$ cat src/rtl/calc_sequencer.sv
// calc_sequencer: control FSM for signed multiply, BCD load and windowed display scroll.
// Optional Multiplier timeout when CALC_MUL_TIMEOUT_EN is defined.
module calc_sequencer #(
   parameter int WIDTH = 8,
   parameter int DIGITS = 5,
   parameter int WINDOW = 4,
   parameter int TIMEOUT = 64,
   localparam int PW = (DIGITS - WINDOW + 1) > 1 ? $clog2(DIGITS - WINDOW + 1) : 1
) (
   input  logic                  clk,
   input  logic                  rst,
   input  logic                  start,
   input  logic [WIDTH-1:0]      op_a,
   input  logic [WIDTH-1:0]      op_b,
   input  logic                  scroll_left,
   input  logic                  scroll_right,
   output logic [WIDTH-1:0]      mul_a,
   output logic [WIDTH-1:0]      mul_b,
   output logic                  mul_start,
   input  logic                  mul_done,
   input  logic [4*DIGITS-1:0]   bcd_in,
   output logic [4*DIGITS-1:0]   sr_num,
   output logic                  sr_load,
   output logic                  sr_en,
   output logic                  sr_dir,
   output logic                  neg,
   output logic [PW-1:0]         pos,
   output logic                  busy,
   output logic                  valid,
   output logic                  err
);
   localparam logic [2:0] IDLE  = 3'd0;
   localparam logic [2:0] MUL   = 3'd1;
   localparam logic [2:0] CONV  = 3'd2;
   localparam logic [2:0] LOAD  = 3'd3;
   localparam logic [2:0] SHOW  = 3'd4;
   localparam logic [2:0] SHIFT = 3'd5;
   localparam logic [PW-1:0] POS_MAX = PW'(DIGITS - WINDOW);
   logic [2:0] state;
   logic take, go_left, go_right;
   assign take = start && (state == IDLE || state == SHOW);
   assign go_left = scroll_left && !scroll_right && pos < POS_MAX;
   assign go_right = scroll_right && !scroll_left && pos != '0;
   assign mul_start = state == MUL;
   assign sr_load = state == LOAD;
   assign sr_en = state == SHIFT;
   assign valid = state == SHOW;
   assign busy = state == MUL || state == CONV || state == LOAD || state == SHIFT;
`ifdef CALC_MUL_TIMEOUT_EN
   localparam int TW = TIMEOUT > 1 ? $clog2(TIMEOUT) : 1;
   logic [TW-1:0] cnt;
   always_ff @(posedge clk) begin
      if (!rst) begin
         cnt <= '0;
         err <= 1'b0;
      end else if (take) begin
         cnt <= '0;
         err <= 1'b0;
      end else if (state == MUL) begin
         cnt <= cnt + TW'(1);
         if (!mul_done && cnt == TW'(TIMEOUT - 1)) err <= 1'b1;
      end
   end
`else
   assign err = 1'b0;
`endif
   always_ff @(posedge clk) begin
      if (!rst) begin
         state <= IDLE;
         mul_a <= '0;
         mul_b <= '0;
         sr_num <= '0;
         sr_dir <= 1'b0;
         neg <= 1'b0;
         pos <= '0;
      end else if (take) begin
         mul_a <= op_a[WIDTH-1] ? -op_a : op_a;
         mul_b <= op_b[WIDTH-1] ? -op_b : op_b;
         neg <= op_a[WIDTH-1] ^ op_b[WIDTH-1];
         state <= MUL;
      end else begin
         case (state)
            MUL: begin
               if (mul_done) state <= CONV;
`ifdef CALC_MUL_TIMEOUT_EN
               else if (cnt == TW'(TIMEOUT - 1)) state <= IDLE;
`endif
            end
            CONV: begin
               sr_num <= bcd_in;
               if (bcd_in == '0) neg <= 1'b0;
               state <= LOAD;
            end
            LOAD: begin
               pos <= '0;
               state <= SHOW;
            end
            SHOW: begin
               if (go_left) begin
                  sr_dir <= 1'b1;
                  pos <= pos + PW'(1);
                  state <= SHIFT;
               end else if (go_right) begin
                  sr_dir <= 1'b0;
                  pos <= pos - PW'(1);
                  state <= SHIFT;
               end
            end
            SHIFT: state <= SHOW;
            default: state <= IDLE;
         endcase
      end
   end
endmodule

$ cat config.mk
export PLATFORM = asap7
export DESIGN_NAME = calc_sequencer
export DESIGN_NICKNAME = d
export VERILOG_FILES = /design/src/rtl/calc_sequencer.sv
export SDC_FILE = /design/constraint.sdc
export NUM_CORES = 1
export LEC_CHECK = 0
export BUFFER_PORTS_ARGS = -buffer_cell BUFx2_ASAP7_75t_R
export CAP_MARGIN = 5
export CORE_ASPECT_RATIO = 2
export CORE_MARGIN = 1
export CORE_UTILIZATION = 45
export CORNER = BC
export DETAILED_ROUTE_END_ITERATION = 10
export PLACE_DENSITY = 0.73
export SYNTH_ARGS = -nofsm -noshare
export SYNTH_HDL_FRONTEND = slang
export SYNTH_SLANG_ARGS = --single-unit
export TNS_END_PERCENT = 5
$ cat constraint.sdc
# times in ps, capacitances in fF
create_clock -name clk -period 510 [get_ports clk]
set_input_delay 102 -clock clk [delete_from_list [all_inputs] [get_ports clk]]
set_output_delay 102 -clock clk [all_outputs]
set_load 5 [all_outputs]
==> results of run 1 <==
==> cells by family after synthesis <==
family / Yosys count
buffers and inverters: 64
flip-flops: 42
other: 1
AO/OA/AOI/OAI: 60
XOR/XNOR: 12
AND/OR/NAND/NOR: 69
==> stage by stage <==
stage | instance area [sq um] | setup WS [ps] | std cells
after floorplan | 30.5 | 281 | 248
after global routing | 38.7 | 233 | 410
after detailed placement | 37.9 | 254 | 402
after global placement | 37.9 | 257 | 402
final | 38.7 | 238 | 410
after CTS | 38.7 | 237 | 410
==> registers in the layout (all words and copies together) (netlist names) <==
signal / cells
mul_a: 8
mul_b: 8
neg: 1
pos: 1
sr_dir: 1
sr_num: 20
state: 3
==> cells in the final DEF, fill, tap and decap left out, drive strengths merged <==
cell type,count
BUF,90
NOR2,1
AO21,5
NAND2,10
OR5,3
TIELO,1
AND3,8
AO32,1
OR4,7
INV,52
XNOR2,8
OA211,29
AND2,6
OA21,19
AOI21,2
OR3,10
OAI21,4
DFFHQN,42
XOR2,4
OR2,24
==> layer usage <==
metal | GRT usage | routed length (um) | share of wire | vias to the layer above
M1 | - | - | - | 963
M2 | 0.121 | 193 | 0.31 | 1190
M3 | 0.170 | 329 | 0.53 | 136
M4 | 0.0340 | 56 | 0.090 | 49
M5 | 0.0441 | 44 | 0.071 | 0
M6 | 0 | 0 | 0 | 0
M7 | 0 | 0 | 0 | -
==> area by class of cell <==
cell class / count / area, sq um
Clock inverter: 3 / 0.248
Sequential cell: 42 / 12.2
Tie cell: 1 / 0.0437
Fill cell: 396 / 26.8
Tap cell: 84 / 2.45
Multi-Input combinational cell: 141 / 14.8
Clock buffer: 5 / 0.510
Timing Repair Buffer: 85 / 6.20
Inverter: 49 / 2.19
==> tightest hold or removal path: stages (launching register included) <==
cell and delay (ps):
DFFHQNx1_ASAP7_75t_R 41, OAI21x1_ASAP7_75t_R 7, AND2x4_ASAP7_75t_R 12
==> power by group <==
part / internal [mW] / switching [mW]
registers: 0.134 / 0.00287
logic: 0.0338 / 0.0376
clock network: 0.0273 / 0.0443
total: 0.195 / 0.0848
==> how the worst max path moves through the flow <==
stage | from | end | slack, ps | cells past startpoint
after global placement | start | mul_a[7] | 257 | 6
after CTS | state[0] | busy | 237 | 4
after detailed placement | state[0] | state[1] | 254 | 5
after floorplan | op_a[2] | mul_a[7] | 281 | 5
final | state[0] | busy | 238 | 4
after global routing | state[0] | busy | 233 | 4
==> cells in the mapped netlist, drive strengths merged (4+ instances only) <==
| cell | instances |
|---|---|
| INV | 49 |
| AO21 | 5 |
| OA211 | 29 |
| XNOR2 | 8 |
| OR4 | 7 |
| AND2 | 6 |
| OR3 | 10 |
| OR2 | 24 |
| BUF | 15 |
| AND3 | 8 |
| XOR2 | 4 |
| OA21 | 19 |
| NAND2 | 10 |
| DFFHQN | 42 |
| OAI21 | 4 |
==> metrics.md, run 1 <==
| Metric | Value |
|---|---|
| Flops & latches, synth | `42` |
| Maximum vdd ir drop | `4.66 mV` |
| End-of-flow core utilization | `0.590` |
| Crit path time final | `approximately 270 ps` |
| Antenna Cells | `0` |
| Cts bufs inserted | `5` |
| All-Layer GR Usage | `0.0762` |
| Worst clock skew on the final layout | `approximately 2.8 ps` |
| Critical path's top delay family | `flip-flops` |
| Via count | `2338` |
| Area Growth Syn to Fin | `26.9%` |
| Layout cell share with drive strength beyond 1 | `0.574` |
| Final period util | `0.534` |
| Post-CTS setup buffers | `0` |
| Type of the worst setup path | `flip-flop to primary output` |
| Largest net degree at the start of global routing | `44` |
| Cell with the largest stage delay on the worst path | `DFFHQNx1_ASAP7_75t_R` |
| # port buffers | `85` |
| Cell count of the worst reg-to-reg path | `5` |
| Hold bufs inserted after CTS | `0` |
| Cell breakdown of the critical path | `INVx2 -> AND2x2 -> AO21x1 -> BUFx2` |
| Die width | `7.82 um` |
| Top cells by area, synth | `DFFHQNx1_ASAP7_75t_R, OA211x2_ASAP7_75t_R, OR2x2_ASAP7_75t_R` |
| Setup violations, final | `0` |
| Per-cell via count in the routed design | `between 5 and 6` |
| Element type at the critical path start | `flip-flop` |
| Number of global-route vias before repair | `2397` |
| Tightest slew margin relative to the limit | `0.617` |
| Post-route worst hold slack | `47.5 ps` |
| Final number of max-transition violations | `0` |
| Resized Gates After CTS | `0` |
| H-tree level count | `2` |
| R2r setup slk | `256 ps` |
| Area fraction in compound gates after synthesis | `0.216` |
| Area share of fa/ha/maj cells after synthesis | `0` |
| Number of warnings printed during yosys synthesis | `1` |
| Fmax | `3670 MHz` |
| Power Total | `about 0.28 mW` |
| Iteration-0 DRC count of the detailed router | `18` |
| Syn_area_per_cell | `0.123 sq um` |
| Net count of the finished layout | `367` |
| CP arrival | `170 ps` |
| CTS tree | `done` |
| Min-Delay Path Class | `flip-flop to flip-flop` |
| Global route total overflow | `0` |
| Num ports | `87` |
| Main flop type after synthesis | `DFFHQNx1_ASAP7_75t_R` |
| Maximum fanout along the worst path | `7` |
| Count of cell types in the netlist | `25` |
| Wire length of the first global-routing pass | `around 1.0 mm` |
| DRT Pass-1 Iters | `3` |
| Fraction of post-synthesis cell area in the top cell type by area | `0.402` |
| Clk slew on worst S/H paths | `20 ps` |
| Instance count along the most critical hold path | `2` |
| Endpoint, Worst Hold | `mul_a[7]` |
| Final Wtd Congestion | `approximately 0.54` |
| Post-synthesis cell count | `248` |
| Final routed wirelength across all metal layers | `624 um` |
| Simple-gate share of the synthesized area | `0.207` |
| Setup TNS | `0 ps` |
| P_leak | `25.4 nW` |
| Core area | `around 66 sq um` |
| Overall die area | `107 sq um` |
| Remaining DRCs | `0` |
| Placement row count | `42` |
| Clk buf depth | `2` |
| Dominant combinational cell family by area after synthesis | `compound AO/OA/AOI/OAI gates` |
| Required time reported for the critical path endpoint | `408 ps` |
| Total standard cell area after synthesis | `30.5 sq um` |
| Share of synthesized registers carrying an async set or reset | `0` |
| Max incr delay on CP | `55 ps` |
| Number of hold violations in the final report | `0` |
| Unrepaired setup endpoints after global routing | `no` |
| Slew of the pin with the lowest slew margin | `123 ps` |
| Power per cell area | `between 7000 and 8000 mW/mm^2` |
| Post-Syn Nets | `290` |
| Max Cap Violations | `0` |
| Y dimension of the die | `13.6 um` |
| Residual antenna-violating net count after detailed routing | `0` |
| Detailed placement HPWL | `497 um` |
| Critical path buffers and inverters | `2` |
| Parity-gate share of the synthesized area counting xor and xnor cells | `0.0631` |
| Worst reg2reg startpoint | `state[0]` |
| Run status | `finished, final reports clean` |
| Clock sink count | `42` |
| Clock Latency Late Sink | `between 40 and 50 ps` |
| R2r endpoint | `state[1]` |
| Largest area contributor in the netlist | `DFFHQNx1_ASAP7_75t_R` |
| Initial core utilization | `0.465` |
| Hold path start | `mul_a[7]` |
| Portion of the post-synthesis area used by sequential elements | `0.402` |
| Cell chosen for the clock root | `BUFx4_ASAP7_75t_R` |
| Routed length per placed instance | `1.52 um` |
| Critical Path Sink Type | `primary output` |
(Power assumes the default switching activity.)
==> inputs of run 2 (changes only) <==
--- a/config.mk
+++ b/config.mk
@@ -12,7 +12,7 @@
 export CORE_UTILIZATION = 45
 export CORNER = BC
 export DETAILED_ROUTE_END_ITERATION = 10
-export PLACE_DENSITY = 0.73
+export PLACE_DENSITY = 0.76
 export SYNTH_ARGS = -nofsm -noshare
 export SYNTH_HDL_FRONTEND = slang
 export SYNTH_SLANG_ARGS = --single-unit
==> constraint.sdc (replaced) <==
# times in ps, capacitances in fF
create_clock -name clk -period 250 [get_ports clk]
set_input_delay 50 -clock clk [delete_from_list [all_inputs] [get_ports clk]]
set_output_delay 50 -clock clk [all_outputs]
set_load 5 [all_outputs]
==> run 2 against run 1 <==
Setup slack got worse by 210 ps; combinational power up 110%; highest routed layer unchanged; power is 130% higher.
==> metrics.md, run 2 (synthesis results as in run 1) <==
| Metric | Value |
|---|---|
| Y dimension of the die | `13.6 um (unchanged)` |
| Most frequent standard cell in the layout excluding fill and tap cells | `BUFx2_ASAP7_75t_R` |
| R2r endpoint | `mul_a[2]` |
| Number of global-route vias before repair | `2367 (-1.3%)` |
| R2r setup slk | `62 ps (-194 ps)` |
| Initial core utilization | `0.465 (unchanged)` |
| Placement row count | `42 (unchanged)` |
| Critical path's top delay family | `flip-flops` |
| DRT Pass-1 Iters | `3 (unchanged)` |
| Maximum vdd ir drop | `10.9 mV (+130%)` |
| # port buffers | `85 (unchanged)` |
| Cell with the largest stage delay on the worst path | `DFFHQNx1_ASAP7_75t_R` |
| Layout cell share with drive strength beyond 1 | `0.579 (+0.00517)` |
| Power per cell area | `16500 mW/mm^2 (+130%)` |
| Hold bufs inserted after CTS | `0 (unchanged)` |
| CP arrival | `170 ps (about the same)` |
| Largest net degree at the start of global routing | `44 (unchanged)` |
| Maximum fanout along the worst path | `7 (unchanged)` |
| Critical path buffers and inverters | `2 (unchanged)` |
| Run status | `finished, final reports clean` |
| Via count | `2339 (+0.043%)` |
| Fmax | `about 4500 MHz` |
| Num ports | `87 (unchanged)` |
| Worst setup slack after placement | `51.4 ps (-203 ps)` |
| Global route total overflow | `0 (unchanged)` |
| Highest-count cells in the layout ignoring fill and taps | `BUFx2_ASAP7_75t_R, INVx1_ASAP7_75t_R, DFFHQNx1_ASAP7_75t_R, OA211x2_ASAP7_75t_R, OR2x2_ASAP7_75t_R` |
| Register containing the most flip-flops in the final layout | `sr_num` |
| CTS tree | `done` |
| Max reg flops | `20 (unchanged)` |
| Die width | `7.82 um (unchanged)` |
| Instance count along the most critical hold path | `3 (+1)` |
| Number of hold violations in the final report | `0 (unchanged)` |
| Wire length of the first global-routing pass | `999 um (-0.89%)` |
| Crit path time final | `220 ps` |
| Worst reg2reg startpoint | `state[1]` |
| All-Layer GR Usage | `0.0741 (-0.00206)` |
| Final period util | `0.880` |
| Core area | `65.5 sq um (unchanged)` |
| Max incr delay on CP | `56 ps (about the same)` |
| Hold path start | `mul_done` |
| Clk buf depth | `2 (unchanged)` |
| Cell chosen for the clock root | `BUFx4_ASAP7_75t_R` |
| Setup violations, final | `0 (unchanged)` |
| Overall die area | `107 sq um (unchanged)` |
| Area Growth Syn to Fin | `29.8%` |
| Cell count of the worst reg-to-reg path | `3 (-2)` |
| Iteration-0 DRC count of the detailed router | `47 (+29)` |
| Critical Path Sink Type | `primary output` |
| Final routed wirelength across all metal layers | `617 um (-1.1%)` |
| Net count of the finished layout | `371 (+1.1%)` |
| Per-cell via count in the routed design | `5.65 (-0.92%)` |
| Routed length per placed instance | `1.49 um (-2.1%)` |
| Type of the worst setup path | `flip-flop to primary output` |
| Tightest slew margin relative to the limit | `0.640 (+0.0226)` |
| Unrepaired setup endpoints after global routing | `no` |
| Antenna Cells | `0 (unchanged)` |
| Resized Gates After CTS | `0 (unchanged)` |
| Detailed placement HPWL | `488 um (-1.9%)` |
| Element type at the critical path start | `flip-flop` |
| Max Cap Violations | `0 (unchanged)` |
| H-tree level count | `2 (unchanged)` |
| Clk slew on worst S/H paths | `19 ps (about the same)` |
| Remaining DRCs | `0 (unchanged)` |
| Clock Latency Late Sink | `43 ps (about the same)` |
| Slew of the pin with the lowest slew margin | `115 ps (-7.24 ps)` |
| Final setup margin | `29.9 ps (-208 ps)` |
| Residual antenna-violating net count after detailed routing | `0 (unchanged)` |
| Post-CTS setup buffers | `0 (unchanged)` |
| Min-Delay Path Class | `primary input to flip-flop` |
| Cell breakdown of the critical path | `INVx2 -> AND2x2 -> AO21x1 -> BUFx2` |
| Largest regs | `sr_num: 20 flops, mul_a: 8 flops, mul_b: 8 flops` |
| Final Wtd Congestion | `0.529 (-2.8%)` |
| Clock sink count | `42 (unchanged)` |
| Final number of max-transition violations | `0 (unchanged)` |
| Cts bufs inserted | `5 (unchanged)` |
| Setup TNS | `0 ps (unchanged)` |
| Endpoint, Worst Hold | `state[1]` |
| Worst clock skew on the final layout | `2.59 ps (-0.244 ps)` |
| P_leak | `26.4 nW (+3.8%)` |
| Required time reported for the critical path endpoint | `200 ps (-208 ps)` |
## run 2: cell types whose count changed in the layout (fill, tap and decap cells not counted)
cell	change
INVx5_ASAP7_75t_R	-1
BUFx4f_ASAP7_75t_R	+1
BUFx3_ASAP7_75t_R	+4
INVx3_ASAP7_75t_R	-2
BUFx24_ASAP7_75t_R	+1
BUFx12_ASAP7_75t_R	+1
## run 2: per-stage QoR
stage               power, mW  hold slack [ps]  utilization  cells  cell area, sq um
floorplan               0.397             45.8            -    248              30.5
global placement        0.438             47.1        0.584    406              38.3
detailed placement      0.438             47.0        0.584    406              38.3
CTS                     0.656             31.2        0.604    414              39.6
global route            0.669             30.4        0.604    414              39.6
finish                  0.652             32.2        0.604    414              39.6
## run 2: worst max path at each step
stage                     startpoint  endpoint  slack (ps)  depth (start not counted)
after global placement       op_a[1]  mul_a[7]          53                          6
final                       state[0]      busy          30                          4
after CTS                   state[0]      busy          30                          4
after detailed placement     op_a[1]  mul_a[7]          51                          6
after global routing        state[0]      busy          25                          4
after floorplan              op_a[2]  mul_a[7]          73                          5
## run 2: worst register-to-register path, stage by stage, from the launching register on
cell,delay [ps]
DFFHQNx1_ASAP7_75t_R,61
AND3x1_ASAP7_75t_R,70
OA21x2_ASAP7_75t_R,34
OA21x2_ASAP7_75t_R,16
## run 2: final cells by class
cell class,count,area (sq um)
tap,84,2.45
timing repair buffer,89,6.55
multi-input combinational,141,14.8
tie,1,0.0437
fill,392,26.0
inverter,49,2.19
sequential,42,12.2
clock buffer,8,1.30
## run 2: power by group
group          switching, mW  total, mW  internal, mW  leakage, nW
logic                 0.0770      0.147        0.0705         18.4
clock network         0.0866      0.224         0.137         1.15
registers            0.00594      0.280         0.274         6.85
total                  0.170      0.652         0.482         26.4
## run 2: per-layer routing
layer / share of wire / global-route usage / vias up / routed length (um)
M7: 0 / 0 / - / 0
M6: 0 / 0 / 0 / 0
M5: 0.083 / 0.0461 / 0 / 51
M4: 0.088 / 0.0312 / 49 / 54
M3: 0.51 / 0.159 / 144 / 313
M2: 0.32 / 0.125 / 1175 / 198
M1: - / - / 971 / -
==> inputs of run 3 (changes only) <==
--- a/config.mk
+++ b/config.mk
@@ -12,7 +12,7 @@
 export CORE_UTILIZATION = 45
 export CORNER = BC
 export DETAILED_ROUTE_END_ITERATION = 10
-export PLACE_DENSITY = 0.76
+export PLACE_DENSITY = 0.73
 export SYNTH_ARGS = -nofsm -noshare
 export SYNTH_HDL_FRONTEND = slang
 export SYNTH_SLANG_ARGS = --single-unit
==> constraint.sdc (replaced) <==
# times in ps, capacitances in fF
create_clock -name clk -period 280 [get_ports clk]
set_input_delay 56 -clock clk [delete_from_list [all_inputs] [get_ports clk]]
set_output_delay 56 -clock clk [all_outputs]
set_load 5 [all_outputs]
==> run 3 against run 2 <==
Worst hold slack improved by 9.3 ps; critical path depth stayed put; global-route usage grew 0.13 points; largest power group unchanged; highest routed layer unchanged.
==> metrics.md, run 3 (synthesis results as in run 1) <==
| Metric | Value |
|---|---|
| Run status | `finished, final reports clean` |
| Footprint of the multi-input gates | `14.8 sq um (unchanged)` |
| Initial core utilization | `0.465 (unchanged)` |
| Cell Count, Final, Fillers Out | `411 (-0.72%)` |
| Cell with the largest stage delay on the worst path | `DFFHQNx1_ASAP7_75t_R` |
| Cell chosen for the clock root | `BUFx4_ASAP7_75t_R` |
| CTS tree | `done` |
| Residual antenna-violating net count after detailed routing | `0 (unchanged)` |
| DRT Pass-1 Iters | `2 (-1)` |
| Detailed placement HPWL | `489 um (+0.27%)` |
| Max incr delay on CP | `54 ps (-2 ps)` |
| Maximum fanout along the worst path | `7 (unchanged)` |
| # port buffers | `85 (unchanged)` |
| Slew of the pin with the lowest slew margin | `119 ps (+3.96 ps)` |
| Tightest slew margin relative to the limit | `0.627 (-0.0124)` |
| Clock sink count | `42 (unchanged)` |
| H-tree level count | `2 (unchanged)` |
| Y dimension of the die | `13.6 um (unchanged)` |
| Min-Delay Path Class | `primary input to flip-flop` |
| Switching power as a share of total power | `0.283 (+0.0229)` |
| Max reg flops | `20 (unchanged)` |
| Core area | `65.5 sq um (unchanged)` |
| Unrepaired setup endpoints after global routing | `no` |
| Power per cell area | `12900 mW/mm^2 (-22%)` |
| Net count of the finished layout | `369 (-0.54%)` |
| Maximum vdd ir drop | `8.43 mV (-23%)` |
| Number of filler instances in the final layout | `401 (+2.3%)` |
| Post-route worst hold slack | `41.5 ps (+9.26 ps)` |
| Max Cap Violations | `0 (unchanged)` |
| Hold bufs inserted after CTS | `0 (unchanged)` |
| Post-CTS setup buffers | `0 (unchanged)` |
| Sequential Power Share | `0.501 (+0.071)` |
| Placement row count | `42 (unchanged)` |
| Clk buf depth | `2 (unchanged)` |
| Final routed wirelength across all metal layers | `623 um (+0.97%)` |
| Via count | `2327 (-0.51%)` |
| R2r endpoint | `mul_a[7]` |
| Setup violations, final | `0 (unchanged)` |
| Cell breakdown of the critical path | `INVx2 -> AND2x2 -> AO21x1 -> BUFx2` |
| Setup TNS | `0 ps (unchanged)` |
| Routed length per placed instance | `1.52 um (+1.7%)` |
| Crit path time final | `about 220 ps` |
| Layout cell share with drive strength beyond 1 | `0.575 (-0.00386)` |
| Cts bufs inserted | `5 (unchanged)` |
| Clock Latency Late Sink | `41 ps (about the same)` |
| Cell count of the worst reg-to-reg path | `5 (+2)` |
| Final period util | `0.798` |
| R2r setup slk | `81 ps (+18 ps)` |
| All-Layer GR Usage | `0.0754 (+0.00127)` |
| Remaining DRCs | `0 (unchanged)` |
| Fmax | `about 4500 MHz` |
| Num ports | `87 (unchanged)` |
| Highest-count cells in the layout ignoring fill and taps | `BUFx2_ASAP7_75t_R, INVx1_ASAP7_75t_R, DFFHQNx1_ASAP7_75t_R, OA211x2_ASAP7_75t_R, OR2x2_ASAP7_75t_R` |
| Register containing the most flip-flops in the final layout | `sr_num` |
| Type of the worst setup path | `flip-flop to primary output` |
| FF+latch area | `12.2 sq um (unchanged)` |
| Most frequent standard cell in the layout excluding fill and tap cells | `BUFx2_ASAP7_75t_R` |
| Wire length of the first global-routing pass | `1.00 mm (+0.50%)` |
| Iteration-0 DRC count of the detailed router | `22 (-53%)` |
| Critical Path Sink Type | `primary output` |
| Area Growth Syn to Fin | `27.1%` |
| P_leak | `25.6 nW (-3.1%)` |
| Resized Gates After CTS | `0 (unchanged)` |
| End-of-flow core utilization | `0.591 (-0.0125)` |
| Global route total overflow | `0 (unchanged)` |
| Final Wtd Congestion | `0.533 (+0.68%)` |
| Required time reported for the critical path endpoint | `224 ps (+24 ps)` |
| Clock Power Share | `0.240 (-0.104)` |
| Overall die area | `107 sq um (unchanged)` |
| Antenna Cells | `0 (unchanged)` |
| Internal power consumption | `0.359 mW (-26%)` |
| Final number of max-transition violations | `0 (unchanged)` |
| Number of global-route vias before repair | `2438 (+3.0%)` |
| Largest regs | `sr_num: 20 flops, mul_a: 8 flops, mul_b: 8 flops` |
| Element type at the critical path start | `flip-flop` |
| Worst reg2reg startpoint | `state[1]` |
| Number of instances in the placed design | `404 (-0.49%)` |
| Sw power | `0.142 mW (-16%)` |
| Worst clock skew on the final layout | `1.84 ps (-0.747 ps)` |
| Launching instance or port of the critical path | `state[0]` |
| CP arrival | `167 ps (-3 ps)` |
| Largest net degree at the start of global routing | `44 (unchanged)` |
| Combinational power share | `0.259 (+0.033)` |
| Number of hold violations in the final report | `0 (unchanged)` |
| Capture point of the critical path | `busy` |
| Clk slew on worst S/H paths | `17 ps (-2 ps)` |
| Die width | `7.82 um (unchanged)` |
| Per-cell via count in the routed design | `5.66 (+0.21%)` |
## run 3: changes by cell type in the layout (fill, tap and decap cells not counted)
cell	before	now
BUFx2_ASAP7_75t_R	85	87
BUFx3_ASAP7_75t_R	4	2
BUFx12_ASAP7_75t_R	1	0
BUFx24_ASAP7_75t_R	1	0
BUFx4f_ASAP7_75t_R	1	0
## run 3: worst min-delay path by stage
| stage | start | end | slack, ps | cells after the start |
|---|---|---|---|---|
| 2_1_floorplan | mul_b[7] | mul_b[7] | 46 | 2 |
| 3_3_place_gp | mul_b[7] | mul_b[7] | 47 | 2 |
| 3_5_place_dp | mul_b[7] | mul_b[7] | 47 | 2 |
| 4_1_cts | mul_done | state[1] | 41 | 3 |
| 5_1_grt | mul_done | state[1] | 41 | 3 |
| 6_report | mul_done | state[1] | 41 | 3 |
## run 3: area by class of cell
| type | instances | share of cell area |
|---|---|---|
| Tie cell | 1 | 0.00113 |
| Sequential cell | 42 | 0.316 |
| Timing Repair Buffer | 87 | 0.164 |
| Inverter | 49 | 0.0564 |
| Multi-Input combinational cell | 141 | 0.382 |
| Clock buffer | 7 | 0.0169 |
| Tap cell | 84 | 0.0632 |
## run 3: critical path: cells and delay by family (launching register included)
family | cells | cell delay, ps
flip-flops | 1 | 54
buffers and inverters | 2 | 36
AND/OR/NAND/NOR | 1 | 18
AO/OA/AOI/OAI | 1 | 16
## run 3: per-stage QoR
stage / total power, mW / area, sq um / setup WS (ps)
after floorplan: 0.354 / 30.5 / 96.6
after global placement: 0.389 / 38.1 / 73.4
after detailed placement: 0.390 / 38.1 / 72.1
after CTS: 0.505 / 38.8 / 54.9
after global routing: 0.517 / 38.8 / 49.4
final: 0.501 / 38.8 / 56.6
## run 3: power groups by stage
stage          Clock, mW  Combinational (mW)  Sequential [mW]
6_report           0.120               0.130            0.251
5_1_grt            0.130               0.136            0.251
2_1_floorplan          0              0.0963            0.258
4_1_cts            0.123               0.131            0.251
3_5_place_dp           0               0.131            0.259
3_3_place_gp           0               0.130            0.259
## run 3: metal layers
metal | routed length, um | global-route usage | vias up
M3 | 330 | 0.167 | 123
M2 | 190 | 0.124 | 1190
M6 | 0 | 0 | 0
M1 | - | - | 966
M7 | 0 | 0 | -
M4 | 59 | 0.0332 | 48
M5 | 43 | 0.0418 | 0
